==> src/rtl/video_timing_gen_if.sv <==
// Bundle between the timing generator and its user: runtime mode/ROI programming in,
// sync, data-enable, coordinates and strobes out.
interface video_timing_gen_if #(
  parameter int CNT_W = 12
) ();
  logic [CNT_W-1:0] cfg_h_active, cfg_h_fp, cfg_h_sync, cfg_h_bp;
  logic [CNT_W-1:0] cfg_v_active, cfg_v_fp, cfg_v_sync, cfg_v_bp;
  logic [CNT_W-1:0] cfg_win_x0, cfg_win_y0, cfg_win_w, cfg_win_h;
  logic             cfg_load;
  logic             cfg_pending;
  logic             hs, vs, de;
  logic [CNT_W-1:0] active_x, active_y;
  logic             sof, eol, win;

  modport master (
    output cfg_h_active, cfg_h_fp, cfg_h_sync, cfg_h_bp,
    output cfg_v_active, cfg_v_fp, cfg_v_sync, cfg_v_bp,
    output cfg_win_x0, cfg_win_y0, cfg_win_w, cfg_win_h, cfg_load,
    input  cfg_pending, hs, vs, de, active_x, active_y, sof, eol, win
  );

  modport slave (
    input  cfg_h_active, cfg_h_fp, cfg_h_sync, cfg_h_bp,
    input  cfg_v_active, cfg_v_fp, cfg_v_sync, cfg_v_bp,
    input  cfg_win_x0, cfg_win_y0, cfg_win_w, cfg_win_h, cfg_load,
    output cfg_pending, hs, vs, de, active_x, active_y, sof, eol, win
  );
endinterface

==> src/rtl/video_timing_gen.sv <==
// Runtime-reprogrammable video timing generator: pending mode/ROI set is swapped into the
// active set only on the last pixel of a frame, so a new mode always starts cleanly at sof.
module video_timing_gen #(
  parameter int CNT_W    = 12,
  parameter int H_ACTIVE = 1280,
  parameter int H_FP     = 110,
  parameter int H_SYNC   = 40,
  parameter int H_BP     = 220,
  parameter int V_ACTIVE = 720,
  parameter int V_FP     = 5,
  parameter int V_SYNC   = 5,
  parameter int V_BP     = 20,
  parameter bit HS_POL   = 1'b1,
  parameter bit VS_POL   = 1'b1,
  parameter int WIN_X0   = 0,
  parameter int WIN_Y0   = 0,
  parameter int WIN_W    = 480,
  parameter int WIN_H    = 272
) (
  input logic              clk,
  input logic              rst,
  video_timing_gen_if.slave vt
);
  localparam int NF = 12;
  localparam int EW = CNT_W + 2;
  localparam int F_HA = 0, F_HF = 1, F_HS = 2, F_HB = 3;
  localparam int F_VA = 4, F_VF = 5, F_VS = 6, F_VB = 7;
  localparam int F_X0 = 8, F_Y0 = 9, F_WW = 10, F_WH = 11;

  localparam logic [CNT_W-1:0] RST_CFG [NF] = '{
    CNT_W'(H_ACTIVE), CNT_W'(H_FP), CNT_W'(H_SYNC), CNT_W'(H_BP),
    CNT_W'(V_ACTIVE), CNT_W'(V_FP), CNT_W'(V_SYNC), CNT_W'(V_BP),
    CNT_W'(WIN_X0),   CNT_W'(WIN_Y0), CNT_W'(WIN_W), CNT_W'(WIN_H)
  };

  logic [CNT_W-1:0] w_cfg_in [NF];
  logic [CNT_W-1:0] r_act    [NF];
  logic [CNT_W-1:0] r_pend   [NF];
  logic             r_pending;

  assign w_cfg_in[F_HA] = vt.cfg_h_active;
  assign w_cfg_in[F_HF] = vt.cfg_h_fp;
  assign w_cfg_in[F_HS] = vt.cfg_h_sync;
  assign w_cfg_in[F_HB] = vt.cfg_h_bp;
  assign w_cfg_in[F_VA] = vt.cfg_v_active;
  assign w_cfg_in[F_VF] = vt.cfg_v_fp;
  assign w_cfg_in[F_VS] = vt.cfg_v_sync;
  assign w_cfg_in[F_VB] = vt.cfg_v_bp;
  assign w_cfg_in[F_X0] = vt.cfg_win_x0;
  assign w_cfg_in[F_Y0] = vt.cfg_win_y0;
  assign w_cfg_in[F_WW] = vt.cfg_win_w;
  assign w_cfg_in[F_WH] = vt.cfg_win_h;

  logic [CNT_W-1:0] r_h_cnt, r_v_cnt;

  // Extended-width boundaries so sums never wrap for totals up to 2^CNT_W.
  logic [EW-1:0]    w_h_start, w_h_stop, w_h_last, w_v_start, w_v_stop, w_v_last;
  logic [EW-1:0]    w_h_cnt_e, w_v_cnt_e, w_x_full, w_y_full, w_x_e, w_y_e;
  logic             w_h_end, w_v_end, w_apply, w_h_in, w_v_in, w_de, w_in_roi;
  logic [CNT_W-1:0] w_x, w_y;

  assign w_h_cnt_e = EW'(r_h_cnt);
  assign w_v_cnt_e = EW'(r_v_cnt);
  assign w_h_start = EW'(r_act[F_HS]) + EW'(r_act[F_HB]);
  assign w_h_stop  = w_h_start + EW'(r_act[F_HA]);
  assign w_h_last  = w_h_stop + EW'(r_act[F_HF]) - EW'(1);
  assign w_v_start = EW'(r_act[F_VS]) + EW'(r_act[F_VB]);
  assign w_v_stop  = w_v_start + EW'(r_act[F_VA]);
  assign w_v_last  = w_v_stop + EW'(r_act[F_VF]) - EW'(1);

  assign w_h_end = (w_h_cnt_e == w_h_last);
  assign w_v_end = (w_v_cnt_e == w_v_last);
  assign w_apply = w_h_end && w_v_end;

  assign w_h_in = (w_h_cnt_e >= w_h_start) && (w_h_cnt_e < w_h_stop);
  assign w_v_in = (w_v_cnt_e >= w_v_start) && (w_v_cnt_e < w_v_stop);
  assign w_de   = w_h_in && w_v_in;

  assign w_x_full = w_h_cnt_e - w_h_start;
  assign w_y_full = w_v_cnt_e - w_v_start;
  assign w_x      = w_x_full[CNT_W-1:0];
  assign w_y      = w_y_full[CNT_W-1:0];
  assign w_x_e    = EW'(w_x);
  assign w_y_e    = EW'(w_y);

  // A zero width or height makes the upper bound equal the lower one, so the ROI is empty.
  assign w_in_roi = (w_x_e >= EW'(r_act[F_X0])) && (w_x_e < EW'(r_act[F_X0]) + EW'(r_act[F_WW])) &&
                    (w_y_e >= EW'(r_act[F_Y0])) && (w_y_e < EW'(r_act[F_Y0]) + EW'(r_act[F_WH]));

  always_ff @(posedge clk or posedge rst) begin
    if (rst) begin
      for (int i = 0; i < NF; i++) begin
        r_act[i]  <= RST_CFG[i];
        r_pend[i] <= '0;
      end
      r_pending <= 1'b0;
    end else begin
      if (vt.cfg_load) begin
        for (int i = 0; i < NF; i++) r_pend[i] <= w_cfg_in[i];
      end
      // A load landing on the apply cycle bypasses the pending set entirely.
      if (w_apply) begin
        if (vt.cfg_load) begin
          for (int i = 0; i < NF; i++) r_act[i] <= w_cfg_in[i];
        end else if (r_pending) begin
          for (int i = 0; i < NF; i++) r_act[i] <= r_pend[i];
        end
        r_pending <= 1'b0;
      end else if (vt.cfg_load) begin
        r_pending <= 1'b1;
      end
    end
  end

  logic             r_hs, r_vs, r_de, r_sof, r_eol, r_win;
  logic [CNT_W-1:0] r_x, r_y;

  always_ff @(posedge clk or posedge rst) begin
    if (rst) begin
      r_h_cnt <= '0;
      r_v_cnt <= '0;
      r_hs    <= ~HS_POL;
      r_vs    <= ~VS_POL;
      r_de    <= 1'b0;
      r_x     <= '0;
      r_y     <= '0;
      r_sof   <= 1'b0;
      r_eol   <= 1'b0;
      r_win   <= 1'b0;
    end else begin
      if (w_h_end) begin
        r_h_cnt <= '0;
        r_v_cnt <= w_v_end ? '0 : r_v_cnt + CNT_W'(1);
      end else begin
        r_h_cnt <= r_h_cnt + CNT_W'(1);
      end
      r_hs  <= (r_h_cnt < r_act[F_HS]) ? HS_POL : ~HS_POL;
      r_vs  <= (r_v_cnt < r_act[F_VS]) ? VS_POL : ~VS_POL;
      r_de  <= w_de;
      r_x   <= w_de ? w_x : '0;
      r_y   <= w_de ? w_y : '0;
      r_sof <= (r_h_cnt == '0) && (r_v_cnt == '0);
      r_eol <= w_de && (w_x == r_act[F_HA] - CNT_W'(1));
      r_win <= w_de && w_in_roi;
    end
  end

  assign vt.cfg_pending = r_pending;
  assign vt.hs          = r_hs;
  assign vt.vs          = r_vs;
  assign vt.de          = r_de;
  assign vt.active_x    = r_x;
  assign vt.active_y    = r_y;
  assign vt.sof         = r_sof;
  assign vt.eol         = r_eol;
  assign vt.win         = r_win;
endmodule

==> src/flat_wrapper.sv <==
// flat-port wrapper written by rule: the top's interface ports become plain ports
module video_timing_gen_flat 
#(
  parameter int CNT_W    = 12,
  parameter int H_ACTIVE = 1280,
  parameter int H_FP     = 110,
  parameter int H_SYNC   = 40,
  parameter int H_BP     = 220,
  parameter int V_ACTIVE = 720,
  parameter int V_FP     = 5,
  parameter int V_SYNC   = 5,
  parameter int V_BP     = 20,
  parameter bit HS_POL   = 1'b1,
  parameter bit VS_POL   = 1'b1,
  parameter int WIN_X0   = 0,
  parameter int WIN_Y0   = 0,
  parameter int WIN_W    = 480,
  parameter int WIN_H    = 272
)
  (clk, rst, vt_cfg_h_active, vt_cfg_h_fp, vt_cfg_h_sync, vt_cfg_h_bp, vt_cfg_v_active, vt_cfg_v_fp, vt_cfg_v_sync, vt_cfg_v_bp, vt_cfg_win_x0, vt_cfg_win_y0, vt_cfg_win_w, vt_cfg_win_h, vt_cfg_load, vt_cfg_pending, vt_hs, vt_vs, vt_de, vt_active_x, vt_active_y, vt_sof, vt_eol, vt_win);
  video_timing_gen_if #(.CNT_W(CNT_W)) vt_i ();
  input logic clk;
  input logic rst;
  input wire logic [$bits(vt_i.cfg_h_active)-1:0] vt_cfg_h_active;
  input wire logic [$bits(vt_i.cfg_h_fp)-1:0] vt_cfg_h_fp;
  input wire logic [$bits(vt_i.cfg_h_sync)-1:0] vt_cfg_h_sync;
  input wire logic [$bits(vt_i.cfg_h_bp)-1:0] vt_cfg_h_bp;
  input wire logic [$bits(vt_i.cfg_v_active)-1:0] vt_cfg_v_active;
  input wire logic [$bits(vt_i.cfg_v_fp)-1:0] vt_cfg_v_fp;
  input wire logic [$bits(vt_i.cfg_v_sync)-1:0] vt_cfg_v_sync;
  input wire logic [$bits(vt_i.cfg_v_bp)-1:0] vt_cfg_v_bp;
  input wire logic [$bits(vt_i.cfg_win_x0)-1:0] vt_cfg_win_x0;
  input wire logic [$bits(vt_i.cfg_win_y0)-1:0] vt_cfg_win_y0;
  input wire logic [$bits(vt_i.cfg_win_w)-1:0] vt_cfg_win_w;
  input wire logic [$bits(vt_i.cfg_win_h)-1:0] vt_cfg_win_h;
  input wire logic [$bits(vt_i.cfg_load)-1:0] vt_cfg_load;
  output wire logic [$bits(vt_i.cfg_pending)-1:0] vt_cfg_pending;
  output wire logic [$bits(vt_i.hs)-1:0] vt_hs;
  output wire logic [$bits(vt_i.vs)-1:0] vt_vs;
  output wire logic [$bits(vt_i.de)-1:0] vt_de;
  output wire logic [$bits(vt_i.active_x)-1:0] vt_active_x;
  output wire logic [$bits(vt_i.active_y)-1:0] vt_active_y;
  output wire logic [$bits(vt_i.sof)-1:0] vt_sof;
  output wire logic [$bits(vt_i.eol)-1:0] vt_eol;
  output wire logic [$bits(vt_i.win)-1:0] vt_win;
  assign vt_i.cfg_h_active = vt_cfg_h_active;
  assign vt_i.cfg_h_fp = vt_cfg_h_fp;
  assign vt_i.cfg_h_sync = vt_cfg_h_sync;
  assign vt_i.cfg_h_bp = vt_cfg_h_bp;
  assign vt_i.cfg_v_active = vt_cfg_v_active;
  assign vt_i.cfg_v_fp = vt_cfg_v_fp;
  assign vt_i.cfg_v_sync = vt_cfg_v_sync;
  assign vt_i.cfg_v_bp = vt_cfg_v_bp;
  assign vt_i.cfg_win_x0 = vt_cfg_win_x0;
  assign vt_i.cfg_win_y0 = vt_cfg_win_y0;
  assign vt_i.cfg_win_w = vt_cfg_win_w;
  assign vt_i.cfg_win_h = vt_cfg_win_h;
  assign vt_i.cfg_load = vt_cfg_load;
  assign vt_cfg_pending = vt_i.cfg_pending;
  assign vt_hs = vt_i.hs;
  assign vt_vs = vt_i.vs;
  assign vt_de = vt_i.de;
  assign vt_active_x = vt_i.active_x;
  assign vt_active_y = vt_i.active_y;
  assign vt_sof = vt_i.sof;
  assign vt_eol = vt_i.eol;
  assign vt_win = vt_i.win;
  video_timing_gen #(.CNT_W(CNT_W), .H_ACTIVE(H_ACTIVE), .H_FP(H_FP), .H_SYNC(H_SYNC), .H_BP(H_BP), .V_ACTIVE(V_ACTIVE), .V_FP(V_FP), .V_SYNC(V_SYNC), .V_BP(V_BP), .HS_POL(HS_POL), .VS_POL(VS_POL), .WIN_X0(WIN_X0), .WIN_Y0(WIN_Y0), .WIN_W(WIN_W), .WIN_H(WIN_H)) u_core (.clk(clk), .rst(rst), .vt(vt_i));
endmodule
==> config.mk <==
export PLATFORM = asap7
export DESIGN_NAME = video_timing_gen_flat
export DESIGN_NICKNAME = d
export VERILOG_FILES = /design/src/rtl/video_timing_gen_if.sv /design/src/rtl/video_timing_gen.sv /design/src/flat_wrapper.sv
export SDC_FILE = /design/constraint.sdc
export NUM_CORES = 1
export LEC_CHECK = 0
export ABC_AREA = 1
export BUFFER_PORTS_ARGS = -buffer_cell BUFx2_ASAP7_75t_R
export CORE_UTILIZATION = 45
export CORNER = TC
export CTS_BUF_LIST = BUFx16f_ASAP7_75t_R
export CTS_CLUSTER_DIAMETER = 40
export DETAILED_ROUTE_END_ITERATION = 12
export SETUP_SLACK_MARGIN = 50.0
export SYNTH_ARGS = -nofsm -noshare
export SYNTH_HDL_FRONTEND = slang
export SYNTH_SLANG_ARGS = --single-unit
==> constraint.sdc <==
# times in ps, capacitances in fF
create_clock -name clk -period 1800 [get_ports clk]
set_clock_uncertainty 20 [all_clocks]
set_input_delay 0 -clock clk [delete_from_list [all_inputs] [get_ports clk]]
set_output_delay 0 -clock clk [all_outputs]
set_load 5 [all_outputs]
==> asap7_excerpts/config.mk <==
# From asap7/config.mk (excerpt)
# A value set with ?= is a default, which the design's own settings replace.
export DONT_USE_CELLS          = *x1p*_ASAP7* *xp*_ASAP7*
export DONT_USE_CELLS          += SDF* ICG*
export PLACE_DENSITY ?= 0.60
export MIN_ROUTING_LAYER       ?= M2
export MIN_CLK_ROUTING_LAYER   ?= M4
export MAX_ROUTING_LAYER       ?= M7
==> asap7_excerpts/tech.lef <==
# From asap7/lef/asap7_tech_1x_201209.lef (excerpt)
LAYER M2
  TYPE ROUTING ;
  DIRECTION HORIZONTAL ;
  WIDTH 0.018 ;
  PITCH 0.045 0.036 ;
END M2
LAYER M3
  TYPE ROUTING ;
  DIRECTION VERTICAL ;
  PITCH 0.036 ;
  WIDTH 0.018 ;
END M3
LAYER M4
  TYPE ROUTING ;
  DIRECTION HORIZONTAL ;
  PITCH 0.048 ;
  WIDTH 0.024 ;
END M4
LAYER M5
  TYPE ROUTING ;
  DIRECTION VERTICAL ;
  PITCH 0.048 ;
  WIDTH 0.024 ;
END M5
LAYER M6
  TYPE ROUTING ;
  DIRECTION HORIZONTAL ;
  PITCH 0.064 ;
  WIDTH 0.032 ;
END M6
LAYER M7
  TYPE ROUTING ;
  DIRECTION VERTICAL ;
  PITCH 0.064 ;
  WIDTH 0.032 ;
  TYPE ROUTING ;
  DIRECTION VERTICAL ;
END M7
# From asap7/lef/asap7sc7p5t_28_R_1x_220121a.lef (excerpt)
SITE asap7sc7p5t
  CLASS CORE ;
  SIZE 0.054 BY 0.270 ;
END asap7sc7p5t
==> asap7_excerpts/setRC.tcl <==
# From asap7/setRC.tcl (excerpt)
# kohm/um and fF/um, for estimates until the routed wires are extracted.
set_layer_rc -layer M2 -resistance 4.62311E-02 -capacitance 1.84542E-01
set_layer_rc -layer M3 -resistance 3.63251E-02 -capacitance 1.53955E-01
set_layer_rc -layer M4 -resistance 2.03083E-02 -capacitance 1.89434E-01
set_layer_rc -layer M5 -resistance 1.93005E-02 -capacitance 1.71593E-01
set_layer_rc -layer M6 -resistance 1.18619E-02 -capacitance 1.76146E-01
set_layer_rc -layer M7 -resistance 1.25311E-02 -capacitance 1.47030E-01
set_wire_rc -signal -resistance 3.23151E-02 -capacitance 1.73323E-01
set_wire_rc -clock -resistance 5.13971E-02 -capacitance 1.44549E-01
==> asap7_excerpts/cells.lib <==
/* Excerpt of the cell library that the flow read, with its values unchanged. It holds, for a
   selection of cell families, the type with the most total area after synthesis (run 1). Some cells
   of the worst setup path after synthesis (run 1) are included. Some of that path's arcs have their
   delay table, with only the index points near the path's slews and loads. Where several tables fit
   an arc's edges, the slowest sets its delay; tables that set no delay on this path are left out.
   The other tables are samples, cut to their first index points. All files have the units and
   conditions of the first. Other cells, attributes and tables are omitted. */
/* asap7/lib/NLDM/asap7sc7p5t_AO_RVT_TT_nldm_211120.lib.gz */
library (asap7sc7p5t_AO_RVT_TT_nldm_211120) {
  delay_model : table_lookup;
  capacitive_load_unit (1,ff);
  leakage_power_unit : "1pW";
  time_unit : "1ps";
  voltage_unit : "1V";
  input_threshold_pct_fall : 50;
  input_threshold_pct_rise : 50;
  nom_temperature : 25;
  nom_voltage : 0.7;
  output_threshold_pct_fall : 50;
  output_threshold_pct_rise : 50;
  slew_lower_threshold_pct_fall : 10;
  slew_lower_threshold_pct_rise : 10;
  slew_upper_threshold_pct_fall : 90;
  slew_upper_threshold_pct_rise : 90;
  operating_conditions (PVT_0P7V_25C) {
    process : 1;
    temperature : 25;
    voltage : 0.7;
  }
  cell (AOI21x1_ASAP7_75t_R) {
    area : 0.11664;
    leakage_power () {
      value : 126.959;
    }
    pin (Y) {
      direction : output;
      function : "(!A1 * !B) + (!A2 * !B)";
    }
    pin (A1) {
      direction : input;
      capacitance : 1.11252;
    }
    pin (A2) {
      direction : input;
      capacitance : 0.963289;
    }
    pin (B) {
      direction : input;
      capacitance : 1.13437;
    }
  }
}
/* asap7/lib/NLDM/asap7sc7p5t_INVBUF_RVT_TT_nldm_220122.lib.gz */
library (asap7sc7p5t_INVBUF_RVT_TT_nldm_211120) {
  lu_table_template (delay_template_7x7_x1) {
    variable_1 : input_net_transition;
    variable_2 : total_output_net_capacitance;
  }
  cell (BUFx12f_ASAP7_75t_R) {
    area : 0.26244;
    pin (Y) {
      direction : output;
      function : "A";
      timing () {
        related_pin : "A";
        timing_sense : positive_unate;
        timing_type : combinational;
        cell_rise (delay_template_7x7_x1) {
          index_1 ("20, 40, 80");
          index_2 ("11.52, 23.04, 46.08");
          values ( \
            "22.7676, 27.2723, 35.6106", \
            "27.7024, 32.2982, 40.6709", \
            "34.5034, 39.1339, 47.5545" \
          );
        }
      }
    }
    pin (A) {
      direction : input;
      capacitance : 2.34288;
    }
  }
  cell (INVx1_ASAP7_75t_R) {
    area : 0.04374;
    pin (Y) {
      direction : output;
      function : "!A";
      timing () {
        related_pin : "A";
        timing_sense : negative_unate;
        timing_type : combinational;
        cell_fall (delay_template_7x7_x1) {
          index_1 ("10, 20, 40, 80, 160");
          index_2 ("0.72, 1.44, 2.88, 5.76");
          values ( \
            "7.71302, 10.1596, 14.8368, 24.1492", \
            "10.1061, 13.3743, 18.4017, 27.697", \
            "13.269, 17.8226, 24.5832, 35.049", \
            "17.3575, 23.7179, 33.1966, 47.1425", \
            "22.5185, 31.2389, 44.3655, 63.7283" \
          );
        }
      }
    }
    pin (A) {
      direction : input;
      capacitance : 0.619928;
    }
  }
}
/* asap7/lib/NLDM/asap7sc7p5t_OA_RVT_TT_nldm_211120.lib.gz */
library (asap7sc7p5t_OA_RVT_TT_nldm_211120) {
  lu_table_template (delay_template_7x7_x1) {
    variable_1 : input_net_transition;
    variable_2 : total_output_net_capacitance;
  }
  cell (OA21x2_ASAP7_75t_R) {
    area : 0.10206;
    pin (Y) {
      direction : output;
      function : "(A1 * B) + (A2 * B)";
      timing () {
        related_pin : "B";
        timing_sense : positive_unate;
        timing_type : combinational;
        when : "(A1 * !A2)";
        cell_rise (delay_template_7x7_x1) {
          index_1 ("40, 80");
          index_2 ("1.44, 2.88");
          values ( \
            "29.2952, 33.0099", \
            "35.3927, 39.2085" \
          );
        }
      }
    }
    pin (A1) {
      direction : input;
      capacitance : 0.554684;
    }
    pin (A2) {
      direction : input;
      capacitance : 0.584891;
    }
    pin (B) {
      direction : input;
      capacitance : 0.572654;
    }
  }
}
/* asap7/lib/NLDM/asap7sc7p5t_SEQ_RVT_TT_nldm_220123.lib */
library (asap7sc7p5t_SEQ_RVT_TT_nldm_220123) {
  lu_table_template (delay_template_7x7) {
    variable_1 : input_net_transition;
    variable_2 : total_output_net_capacitance;
  }
  power_lut_template (passive_power_template_7x1) {
    variable_1 : input_transition_time;
  }
  cell (DFFASRHQNx1_ASAP7_75t_R) {
    area : 0.37908;
    leakage_power () {
      value : 288.555;
    }
    pin (QN) {
      direction : output;
      function : "IQN";
      timing () {
        related_pin : "CLK";
        timing_sense : non_unate;
        timing_type : rising_edge;
        cell_fall (delay_template_7x7) {
          index_1 ("5, 10");
          index_2 ("2.88, 5.76");
          values ( \
            "67.2161, 80.6453", \
            "68.9454, 82.3745" \
          );
        }
      }
    }
    pin (CLK) {
      direction : input;
      capacitance : 0.462899;
      internal_power () {
        when : "(!D * !RESETN * !SETN * !QN)";
        rise_power (passive_power_template_7x1) {
          index_1 ("5, 10");
          values ( \
            "0.267014, 0.264108" \
          );
        }
      }
    }
    pin (D) {
      direction : input;
      capacitance : 0.561679;
    }
    pin (RESETN) {
      direction : input;
      capacitance : 0.73979;
    }
    pin (SETN) {
      direction : input;
      capacitance : 1.07945;
    }
    ff (IQN,IQNN) {
      clear : "!SETN";
      clocked_on : "CLK";
      next_state : "!D";
      preset : "!RESETN";
    }
  }
}
/* asap7/lib/NLDM/asap7sc7p5t_SIMPLE_RVT_TT_nldm_211120.lib.gz */
library (asap7sc7p5t_SIMPLE_RVT_TT_nldm_211120) {
  lu_table_template (delay_template_7x7_x1) {
    variable_1 : input_net_transition;
    variable_2 : total_output_net_capacitance;
  }
  power_lut_template (power_template_7x7_x1) {
    variable_1 : input_transition_time;
    variable_2 : total_output_net_capacitance;
  }
  cell (NOR2x1_ASAP7_75t_R) {
    area : 0.08748;
    leakage_power () {
      value : 82.0628;
    }
    pin (Y) {
      direction : output;
      function : "(!A * !B)";
      internal_power () {
        related_pin : "B";
        rise_power (power_template_7x7_x1) {
          index_1 ("5, 10");
          index_2 ("0.72, 1.44");
          values ( \
            "0.228081, 0.232551", \
            "0.22085, 0.227728" \
          );
        }
      }
    }
    pin (A) {
      direction : input;
      capacitance : 1.00136;
    }
    pin (B) {
      direction : input;
      capacitance : 1.01718;
    }
  }
  cell (NOR2x2_ASAP7_75t_R) {
    area : 0.1458;
    pin (Y) {
      direction : output;
      function : "(!A * !B)";
      timing () {
        related_pin : "B";
        timing_sense : negative_unate;
        timing_type : combinational;
        cell_rise (delay_template_7x7_x1) {
          index_1 ("20, 40");
          index_2 ("1.44, 2.88");
          values ( \
            "12.4282, 16.01", \
            "15.8227, 20.4957" \
          );
        }
      }
    }
    pin (A) {
      direction : input;
      capacitance : 1.93079;
    }
    pin (B) {
      direction : input;
      capacitance : 2.05083;
    }
  }
  cell (XOR2x2_ASAP7_75t_R) {
    area : 0.16038;
    pin (Y) {
      direction : output;
      function : "(A * !B) + (!A * B)";
      timing () {
        related_pin : "A";
        timing_sense : negative_unate;
        timing_type : combinational;
        when : "B";
        cell_rise (delay_template_7x7_x1) {
          index_1 ("20, 40, 80");
          index_2 ("1.44, 2.88, 5.76");
          values ( \
            "37.0541, 40.8184, 47.3287", \
            "42.2355, 46.0374, 52.5525", \
            "49.7168, 53.4988, 60.0022" \
          );
        }
      }
    }
    pin (A) {
      direction : input;
      capacitance : 0.920837;
    }
    pin (B) {
      direction : input;
      capacitance : 0.972031;
    }
  }
}
== Cells and area after synthesis (run 1), for the excerpt's cell types ==
Instances and area
  DFFASRHQNx1: count 343, area of all instances 130.024 um2
  NOR2x1: count 624, area of all instances 54.588 um2
  AOI21x1: count 289, area of all instances 33.709 um2
  XOR2x2: count 127, area of all instances 20.368 um2
  INVx1: count 394, area of all instances 17.234 um2
  NOR2x2: count 63, area of all instances 9.185 um2
  OA21x2: count 35, area of all instances 3.572 um2
  BUFx12f: count 12, area of all instances 3.149 um2
  types not in the excerpt (37): count 1010, area of all instances 106.551 um2
  all cells: count 2897, area of all instances 378.380 um2

== Worst setup path after synthesis (run 1), arc by arc ==
Ideal clock, no wire load.
Start of the path
  path type: flip-flop to flip-flop
  launch clock arrival: 0.0 ps
Arc by arc
  DFFASRHQNx1: pins CLK to QN, edge in and out rise to fall, input transition 0.0 ps, output load 3.22 fF, cell delay 67.1 ps
  INVx1: pins A to Y, edge in and out fall to rise, input transition 40.3 ps, output load 5.23 fF, cell delay 37.9 ps
  FAx1: pins B to SN, edge in and out rise to rise, input transition 52.2 ps, output load 1.56 fF, cell delay 62.4 ps
  INVx1: pins A to Y, edge in and out rise to fall, input transition 58.6 ps, output load 3.99 fF, cell delay 33.3 ps
  FAx1: pins B to CON, edge in and out fall to rise, input transition 38.9 ps, output load 1.49 fF, cell delay 37.4 ps
  FAx1: pins CI to CON, edge in and out rise to fall, input transition 49.3 ps, output load 4.07 fF, cell delay 48.0 ps
  INVx1: pins A to Y, edge in and out fall to rise, input transition 67.0 ps, output load 0.96 fF, cell delay 21.5 ps
  NOR2x1: pins A to Y, edge in and out rise to fall, input transition 24.8 ps, output load 1.97 fF, cell delay 19.6 ps
  OAI21x1: pins A2 to Y, edge in and out fall to rise, input transition 21.7 ps, output load 4.96 fF, cell delay 31.4 ps
  OAI21x1: pins A2 to Y, edge in and out rise to fall, input transition 50.4 ps, output load 2.97 fF, cell delay 23.9 ps
  AOI21x1: pins A2 to Y, edge in and out fall to rise, input transition 29.3 ps, output load 4.58 fF, cell delay 31.8 ps
  OA21x2: pins B to Y, edge in and out rise to rise, input transition 47.7 ps, output load 0.95 fF, cell delay 29.2 ps
  (+2 left out)
  XOR2x2: pins A to Y, edge in and out fall to rise, input transition 65.5 ps, output load 0.62 fF, cell delay 44.8 ps
  INVx1: pins A to Y, edge in and out rise to fall, input transition 10.8 ps, output load 1.92 fF, cell delay 12.0 ps
  XOR2x2: pins B to Y, edge in and out fall to rise, input transition 15.3 ps, output load 3.72 fF, cell delay 41.8 ps
  XOR2x2: pins A to Y, edge in and out rise to fall, input transition 22.5 ps, output load 0.96 fF, cell delay 30.0 ps
  XOR2x2: pins B to Y, edge in and out fall to fall, input transition 11.0 ps, output load 1.15 fF, cell delay 27.2 ps
  NAND3x1: pins C to Y, edge in and out fall to rise, input transition 11.0 ps, output load 2.48 fF, cell delay 23.7 ps
  NOR2x2: pins A to Y, edge in and out rise to fall, input transition 34.6 ps, output load 8.77 fF, cell delay 31.2 ps
  NAND3x2: pins C to Y, edge in and out fall to rise, input transition 38.8 ps, output load 7.28 fF, cell delay 39.2 ps
  BUFx12f: pins A to Y, edge in and out rise to rise, input transition 49.1 ps, output load 18.13 fF, cell delay 31.9 ps
  BUFx12f: pins A to Y, edge in and out rise to rise, input transition 20.3 ps, output load 19.47 fF, cell delay 26.0 ps
  NOR2x1: pins B to Y, edge in and out rise to fall, input transition 20.5 ps, output load 2.04 fF, cell delay 17.1 ps
  NOR2x2: pins B to Y, edge in and out fall to rise, input transition 20.7 ps, output load 0.56 fF, cell delay 10.3 ps
End of the path
  data arrival time: 872.8 ps
  required time: 1759.7 ps
  path slack: 886.9 ps

==> summary.txt, run 1 <==
Placed design
  – I/O Buffers: ~180
  – Placed cells: 3593
  – DP HPWL: between 6000 and 7000 µm
  – Post-place setup slack: around 600 ps
  – Routability Congestion: 0.586

Route
  – Vias per cell: 6.49
  – Post-route DRC violation count: 0
  – Routed WL: 8910 µm
  – DRT iter0 DRCs: 497
  – Via count: 28700
  – DRT M2 WL: 3080 µm
  – Routed Antenna Nets: 0
  – DR pass1 iterations: 6
  – M4 wire length: approximately 530 µm
  – M3 WL: 5020 µm
  – Post-DR wirelength/cell: 2.02 µm

Die
  – I/O pin total: 178
  – Die X: 31.0 µm
  – FP Rows: 107
  – Placeable Area: 836 µm²
  – Chip Height: 31.0 µm
  – Die area: 961 µm²
  – Starting Density: between 40% and 50%

Logic synthesis
  – Top post-synthesis cells by area: DFFASRHQNx1 34%, NOR2x1 14%, AOI21x1 8.9%
  – Synthesis Warnings: 1
  – Synth area leader: DFFASRHQNx1
  – Most frequent cell after synthesis: NOR2x1
  – Avg Cell Area, Syn: 0.131 µm²
  – Synth Flop Type: DFFASRHQNx1
  – Commonest cells post-synth: 624 x NOR2x1, 394 x INVx1, 343 x DFFASRHQNx1, 289 x AOI21x1, 246 x NAND2x1
  – Yosys reg bits: 343
  – Register area share after synthesis: 34.4%
  – Mapped Area: 378 µm²
  – Cells after Synth: 2897
  – Distinct cells, synth: 45
  – Fraction of registers with async set/reset: between 90% and 100%
  – Yosys top cell area share: about a third

Clocking
  – # clock sinks: between 300 and 400
  – H-tree levels: 1
  – CTS Root Cell: BUFx16f
  – Clk slew on worst S/H paths: 17 ps
  – CTS tree: built
  – Post-CTS setup repair buffer count: 0
  – CTS Buf Count: 22
  – Max Buffers Root-to-Sink: 3
  – Clock Latency Late Sink: 80 ps

Worst setup path
  – WP buf/inv: 5
  – CP startpoint kind: flip-flop
  – Worst Setup Path Type: reg2reg
  – Crit path max-delay cell type: NAND3x2
  – Worst path max stage delay: between 100 and 150 ps
  – Crit-path cells: INVx1 -> FAx1 -> INVx1 -> FAx1 -> FAx1 -> INVx1 -> NOR2x1 -> OAI21x1 -> OAI21x1 -> AOI21x1 -> OA21x2 -> OAI21x1 -> FAx1 -> XOR2x2 -> INVx1 -> XOR2x2 -> XOR2x2 -> XOR2x2 -> NAND3x1 -> NOR2x2 -> NAND3x2 -> BUFx10 -> NOR2x1 -> NOR2x2
  – Critical Path RT: 1836 ps
  – Critical Path AT: about 1300 ps
  – Crit-path leading delay family: adder cells
  – Crit Path Max Fanout: 89
  – Critical path capture point type: flip-flop

Layout
  – Layout cell share with drive strength beyond 1: 33.3%
  – Multi-input gate area: 220 µm²
  – Area grow syn2layout: 24.6%
  – FILL cells: 4440
  – Antenna diodes: 0
  – Nets: approximately 4300
  – Post-route insts no fill: about 4400
  – Post-layout util: 56.4%
  – Reg area: 130 µm²

Power
  – Combinational share of power: 17.7%
  – Power density cells: 871 nW/µm²
  – Sequential share of power: 38.7%
  – Peak supply drop: 1.02 mV
  – Pint: approximately 0.00028 W
  – Switching part of the total power: between 30 and 40%
  – Clock power share: 43.5%
  – Leak Pwr: 404 nW
  – Psw: 0.000126 W

STA
  – Max Freq: 823 MHz
  – Worst setup margin: 585 ps
  – Final worst-path cycle share: 67.5%
  – Slew Viols, Final: 0
  – Worst-margin pin slew: 308 ps
  – RSZ-0062 raised after global routing: false
  – Final setup fails: 0
  – Worst hold slack: 2.30 ps
  – Fin Setup TNS: 0 ps
  – Final hold vios: 0
  – Max-slew headroom: 3.66%
  – Final min period: 1215 ps

Min path
  – Hold Crit Class: in2reg

Flow run
  – MaxCap Viol Count: 0

Global routing
  – First-pass GRT wire length: 14100 µm
  – Grt M2 use: 23.4%
  – M4 usage: 1.26%
  – GRT overflow: 0
  – Vias in the first global route: 28000
  – Total track usage: 11.2%
  – Busiest grt layer: M3
  – Grt M3 use: 26.7%
  – Pin count of the biggest net entering global routing: 112

Outcome
  – Status: completed
[worst paths after layout]
kind	to	from	slack [ps]	cells after the start
max in group asynchronous	u_core.r_act[20]$_DFFE_PP1P_	rst	1492	8
worst min register to register	u_core.r_act[106]$_DFFE_PP0P_	u_core.r_act[106]$_DFFE_PP0P_	53	3
worst max-delay path	u_core.r_act[17]$_DFFE_PP1P_	u_core.r_act[109]$_DFFE_PP0P_	585	24
min in group asynchronous	u_core.r_act[84]$_DFFE_PP0P_	rst	14	7
worst min-delay path	u_core.r_pend[141]$_DFFE_PP0P_	vt_cfg_h_active[9]	2	6
worst max register to register	u_core.r_act[17]$_DFFE_PP1P_	u_core.r_act[109]$_DFFE_PP0P_	585	24
[cells in the final DEF (no fill, tap or decap), types with 9 or more instances in the layout]
master	instances
BUFx2	960
NOR2x1	624
INVx1	398
DFFASRHQNx1	343
TIEHIx1	343
AOI21x1	289
NAND2x1	246
AO21x1	204
OAI21x1	132
XOR2x2	127
NOR2x2	63
AND2x2	50
NAND3x1	36
OA21x2	35
MAJx2	30
FAx1	30
AND3x1	28
XNOR2x2	25
BUFx16f	23
OR3x1	12
NOR3x1	12
OA211x2	12
INVx2	11
AOI22x1	10
BUFx3	10
AO221x1	9
OAI22x1	9
AOI211x1	9
AND4x1	9
[layout make-up]
| type | instances | area share, % |
|---|---|---|
| clock inverter | 16 | 0.294 |
| multi-input combinational | 2044 | 46.6 |
| sequential | 343 | 27.6 |
| timing repair buffer | 977 | 15.3 |
| inverter | 403 | 3.79 |
| clock buffer | 23 | 1.57 |
| tie | 343 | 3.18 |
| tap | 268 | 1.66 |
[power groups by stage]
| stage | logic, W | registers (W) | clock network, W |
|---|---|---|---|
| after floorplan | 0.0000286 | 0.000163 | 0 |
| after global placement | 0.0000379 | 0.000162 | 0 |
| after detailed placement | 0.0000380 | 0.000162 | 0 |
| after CTS | 0.0000692 | 0.000159 | 0.000181 |
| after global routing | 0.0000767 | 0.000159 | 0.000188 |
| final | 0.0000728 | 0.000159 | 0.000179 |
[logic make-up after synthesis]
group | after synthesis | synth area share (%)
and+or+nand+nor | 1100 | 27.6
AOI/OAI and AO/OA | 730 | 21.3
buffers and inverters | 509 | 7.53
DFF | 343 | 34.4
xor gates and xnor gates | 154 | 6.54
adders and majority gates | 60 | 2.66
other | 1 | 0.0116
[tightest hold or removal path: stages]
cell	delay, ps
BUFx2	15
BUFx2	17
BUFx2	18
BUFx2	19
AO21x1	19
BUFx2	21
[stage by stage]
step | power (W) | instance area (µm²)
final | 0.000410 | 471
after global routing | 0.000424 | 471
after CTS | 0.000410 | 467
after detailed placement | 0.000200 | 405
after global placement | 0.000200 | 405
after floorplan | 0.000192 | 393
[layer usage]
metal  part of all wire (%)  vias up
M1                        -    11200
M2                       35    16000
M3                       56     1181
M4                      5.9      195
M5                      3.2        0
M6                        0        0
M7                        0        -
[sequential cells by signal, summed over array words and instances, names as in the netlist, 12 cells and up]
name	cells
u_core.r_pend	144
u_core.r_h_cnt	12
u_core.vt.active_x	12
u_core.r_v_cnt	12
u_core.r_act	144
u_core.vt.active_y	12
[what timing repair did]
item | 4_1_cts | 5_1_grt
hold buffers | 728 | 57
setup endpoints to repair | 0 | 0
endpoints found under the hold margin | 352 | 35
(Power assumes the default switching activity.)
==> run 2: changes to the inputs <==
--- a/config.mk
+++ b/config.mk
@@ -5,13 +5,14 @@
 export SDC_FILE = /design/constraint.sdc
 export NUM_CORES = 1
 export LEC_CHECK = 0
-export ABC_AREA = 1
+export ABC_AREA = 0
 export BUFFER_PORTS_ARGS = -buffer_cell BUFx2_ASAP7_75t_R
 export CORE_UTILIZATION = 45
 export CORNER = TC
 export CTS_BUF_LIST = BUFx16f_ASAP7_75t_R
 export CTS_CLUSTER_DIAMETER = 40
 export DETAILED_ROUTE_END_ITERATION = 12
+export PLACE_DENSITY = 0.67
 export SETUP_SLACK_MARGIN = 50.0
 export SYNTH_ARGS = -nofsm -noshare
 export SYNTH_HDL_FRONTEND = slang
==> constraint.sdc (replaced) <==
# times in ps, capacitances in fF
create_clock -name clk -period 1090 [get_ports clk]
set_clock_uncertainty 20 [all_clocks]
set_input_delay 0 -clock clk [delete_from_list [all_inputs] [get_ports clk]]
set_output_delay 0 -clock clk [all_outputs]
set_load 5 [all_outputs]
==> run 2 against run 1 <==
Sequential cell count is the same. Count of clock-buffer cells in the layout decreased by 2. Cell count down 11%. Via count is 0.87% lower. Core utilization rose by 0.97 points. Worst hold slack gained 0.39 ps. First-iteration DRC count grew 59%. Largest power group is now combinational logic.
==> summary.txt, run 2 <==
STA
  – Slew Viols, Final: 0
  – Fin Setup TNS: 0 ps
  – RSZ-0062 raised after global routing: true
  – Max-slew headroom: 2.86%
  – Final min period: 1036 ps
  – Final setup fails: 0
  – Worst hold slack: 2.69 ps
  – Worst setup margin: 53.7 ps
  – Max Freq: 965 MHz
  – Final hold vios: 0
  – Final worst-path cycle share: a little over nine tenths
  – Worst-margin pin slew: 311 ps

Logic synthesis
  – Avg Cell Area, Syn: between 0.1 and 0.15 µm²
  – Most frequent cell after synthesis: DFFASRHQNx1
  – Yosys top cell area share: 36.5%
  – Yosys reg bits: between 300 and 400
  – Commonest cells post-synth: 343 x DFFASRHQNx1, 325 x OA21x2, 257 x INVx1, 218 x NAND2x1, 184 x XNOR2x2
  – Register area share after synthesis: between 30% and 40%
  – Fraction of registers with async set/reset: 100%
  – Cells after Synth: 2516
  – Mapped Area: 356 µm²
  – Synth Flop Type: DFFASRHQNx1
  – Synth area leader: DFFASRHQNx1
  – Distinct cells, synth: 49
  – Top post-synthesis cells by area: DFFASRHQNx1 37%, OA21x2 9.3%, XNOR2x2 8.3%
  – Synthesis Warnings: 1

Layout
  – Most frequent cells in the layout: 904 x BUFx2, 343 x DFFASRHQNx1, 343 x TIEHIx1, 325 x OA21x2, 252 x INVx1
  – Nets: 3854
  – Multi-input gate area: 203 µm²
  – Antenna diodes: 0
  – Commonest non-fill, non-tap cell in the layout: BUFx2
  – Biggest regs: u_core.r_act (144), u_core.r_pend (144)
  – Reg area: 130 µm²
  – FILL cells: around 3800
  – Area grow syn2layout: 25.8%
  – Layout cell share with drive strength beyond 1: approximately 50%
  – Design area: 448 µm²

Route
  – Routed WL: 9020 µm
  – Via count: 28400
  – Vias per cell: 7.20
  – Post-DR wirelength/cell: 2.28 µm
  – DRT iter0 DRCs: between 700 and 800
  – Post-route DRC violation count: 0
  – Routed Antenna Nets: 0
  – DR pass1 iterations: 4

Placed design
  – I/O Buffers: approximately 180
  – DP HPWL: 6180 µm
  – Placed cell area: 383 µm²
  – Post-place setup slack: 2.14 ps
  – Routability Congestion: 0.608

Die
  – Placeable Area: 781 µm²
  – Die area: 907 µm²
  – Die X: 30.1 µm
  – FP Rows: between 100 and 150
  – I/O pin total: 178
  – Starting Density: 45.6%
  – Chip Height: 30.1 µm

Power
  – Power density cells: ~2800 nW/µm²
  – Leak Pwr: between 300 and 400 nW
  – Total power: 0.00125 W
  – Peak supply drop: about 1.9 mV

Flow run
  – MaxCap Viol Count: 0

Clocking
  – Clock Latency Late Sink: 79 ps
  – Max Buffers Root-to-Sink: 3
  – # clock sinks: 343
  – Clk slew on worst S/H paths: 16 ps
  – H-tree levels: 1
  – CTS Root Cell: BUFx16f
  – CTS tree: built
  – CTS Buf Count: 21

Min path
  – Hold Crit Class: in2reg

Global routing
  – Pin count of the biggest net entering global routing: 116
  – Vias in the first global route: 26500
  – First-pass GRT wire length: 13700 µm
  – Total track usage: 11.5%
  – GRT overflow: 0

Worst setup path
  – Critical Path AT: 1082 ps
  – CP startpoint kind: flip-flop
  – Crit Path Max Fanout: 74
  – Worst Setup Path Type: reg2reg
  – Critical path capture point type: flip-flop
  – Critical Path RT: 1136 ps

Outcome
  – Status: completed
[run 2: cell types whose count changed after synthesis, sizes merged, moves of 46 or more]
| cell | change |
|---|---|
| OR4 | +178 |
| AO21 | -137 |
| XOR2 | -83 |
| INV | -146 |
| OAI21 | -102 |
| OA21 | +290 |
| OR3 | +46 |
| NOR2 | -650 |
| AOI21 | -267 |
| MAJ | +120 |
| XNOR2 | +161 |
| BUF | +51 |
[run 2: worst paths after layout]
path                                               start                        endpoint  slack (ps)  cells after the start
min in group asynchronous                            rst   u_core.r_act[103]$_DFFE_PP1P_          14                      8
max                        u_core.r_act[108]$_DFFE_PP0P_    u_core.r_act[42]$_DFFE_PP0P_          54                     27
min reg2reg                 u_core.r_act[87]$_DFFE_PP0P_    u_core.r_act[87]$_DFFE_PP0P_          61                      2
max reg2reg                u_core.r_act[108]$_DFFE_PP0P_    u_core.r_act[42]$_DFFE_PP0P_          54                     27
min                                       vt_cfg_h_fp[9]  u_core.r_pend[129]$_DFFE_PP0P_           3                      6
max in group asynchronous                            rst     u_core.r_act[4]$_DFFE_PP1P_         813                      9
[run 2: cells by family (layout without fill, tap and decap cells)]
logic type / after synthesis / after routing / synth area share [%]
buffers and inverters: 414 / 1247 / 6.53
AOI/OAI and AO/OA: 598 / 598 / 19.3
adders and majority gates: 180 / 180 / 7.25
other: 1 / 343 / 0.0123
and+or+nand+nor: 748 / 748 / 19.9
DFF: 343 / 343 / 36.5
xor gates and xnor gates: 232 / 232 / 10.5
[run 2: worst max-delay path, cell delays in order, from the launching register on]
cell	delay, ps
DFFASRHQNx1	69
NOR2x1	23
FAx1	52
BUFx3	26
INVx2	11
FAx1	25
FAx1	52
INVx4	18
OR5x1	40
OA211x2	40
AND3x2	23
AO221x1	37
AO21x2	33
AND2x4	22
MAJx2	27
MAJx2	29
INVx2	10
FAx1	52
BUFx3	29
XNOR2x2	39
XNOR2x2	36
AO22x1	29
AO33x2	41
OR5x1	51
AO211x2	40
BUFx10	35
OR4x1	57
OA21x2	20
[run 2: area by class of cell]
cell class              instances  area share (%)
multi-input cells            1758            45.3
tie cells                     343            3.35
well taps                     258            1.68
clock buffers                  21            1.50
repair buffers                953            16.1
inverters                     257            2.56
flip-flops and latches        343            29.0
clock inverters                16           0.492
[run 2: through the flow]
| step | utilization, % | std cells |
|---|---|---|
| 6_report | 57.3 | 3949 |
| 3_3_place_gp | 49.1 | 3162 |
| 3_5_place_dp | 49.1 | 3162 |
| 2_1_floorplan | - | 2858 |
| 4_1_cts | 56.2 | 3843 |
| 5_1_grt | 57.3 | 3949 |
[run 2: routing by layer]
metal	global-route usage (%)	routed length, µm	vias to the layer above	part of all wire (%)
M5	2.73	369	0	4.1
M4	1.79	695	230	7.7
M6	0	0	0	0
M3	26.3	4890	1517	54
M1	-	-	10600	-
M7	0	0	-	0
M2	24.9	3070	16000	34
[run 2: report_power, final]
| part | internal [W] | switching [W] | leakage (nW) | total (W) |
|---|---|---|---|---|
| clock | 0.000142 | 0.000148 | 12.7 | 0.000289 |
| sequential | 0.000331 | 0.0000320 | 63.3 | 0.000363 |
| combinational | 0.000322 | 0.000276 | 259 | 0.000599 |
[run 2: timing repair]
action | 4_1_cts | 5_1_grt
endpoints found under the hold margin | 406 | 45
gates cloned | 0 | 2
hold buffers | 641 | 87
setup endpoints to repair | 157 | 157
setup buffers | 3 | 17
pin swaps | 2 | 32
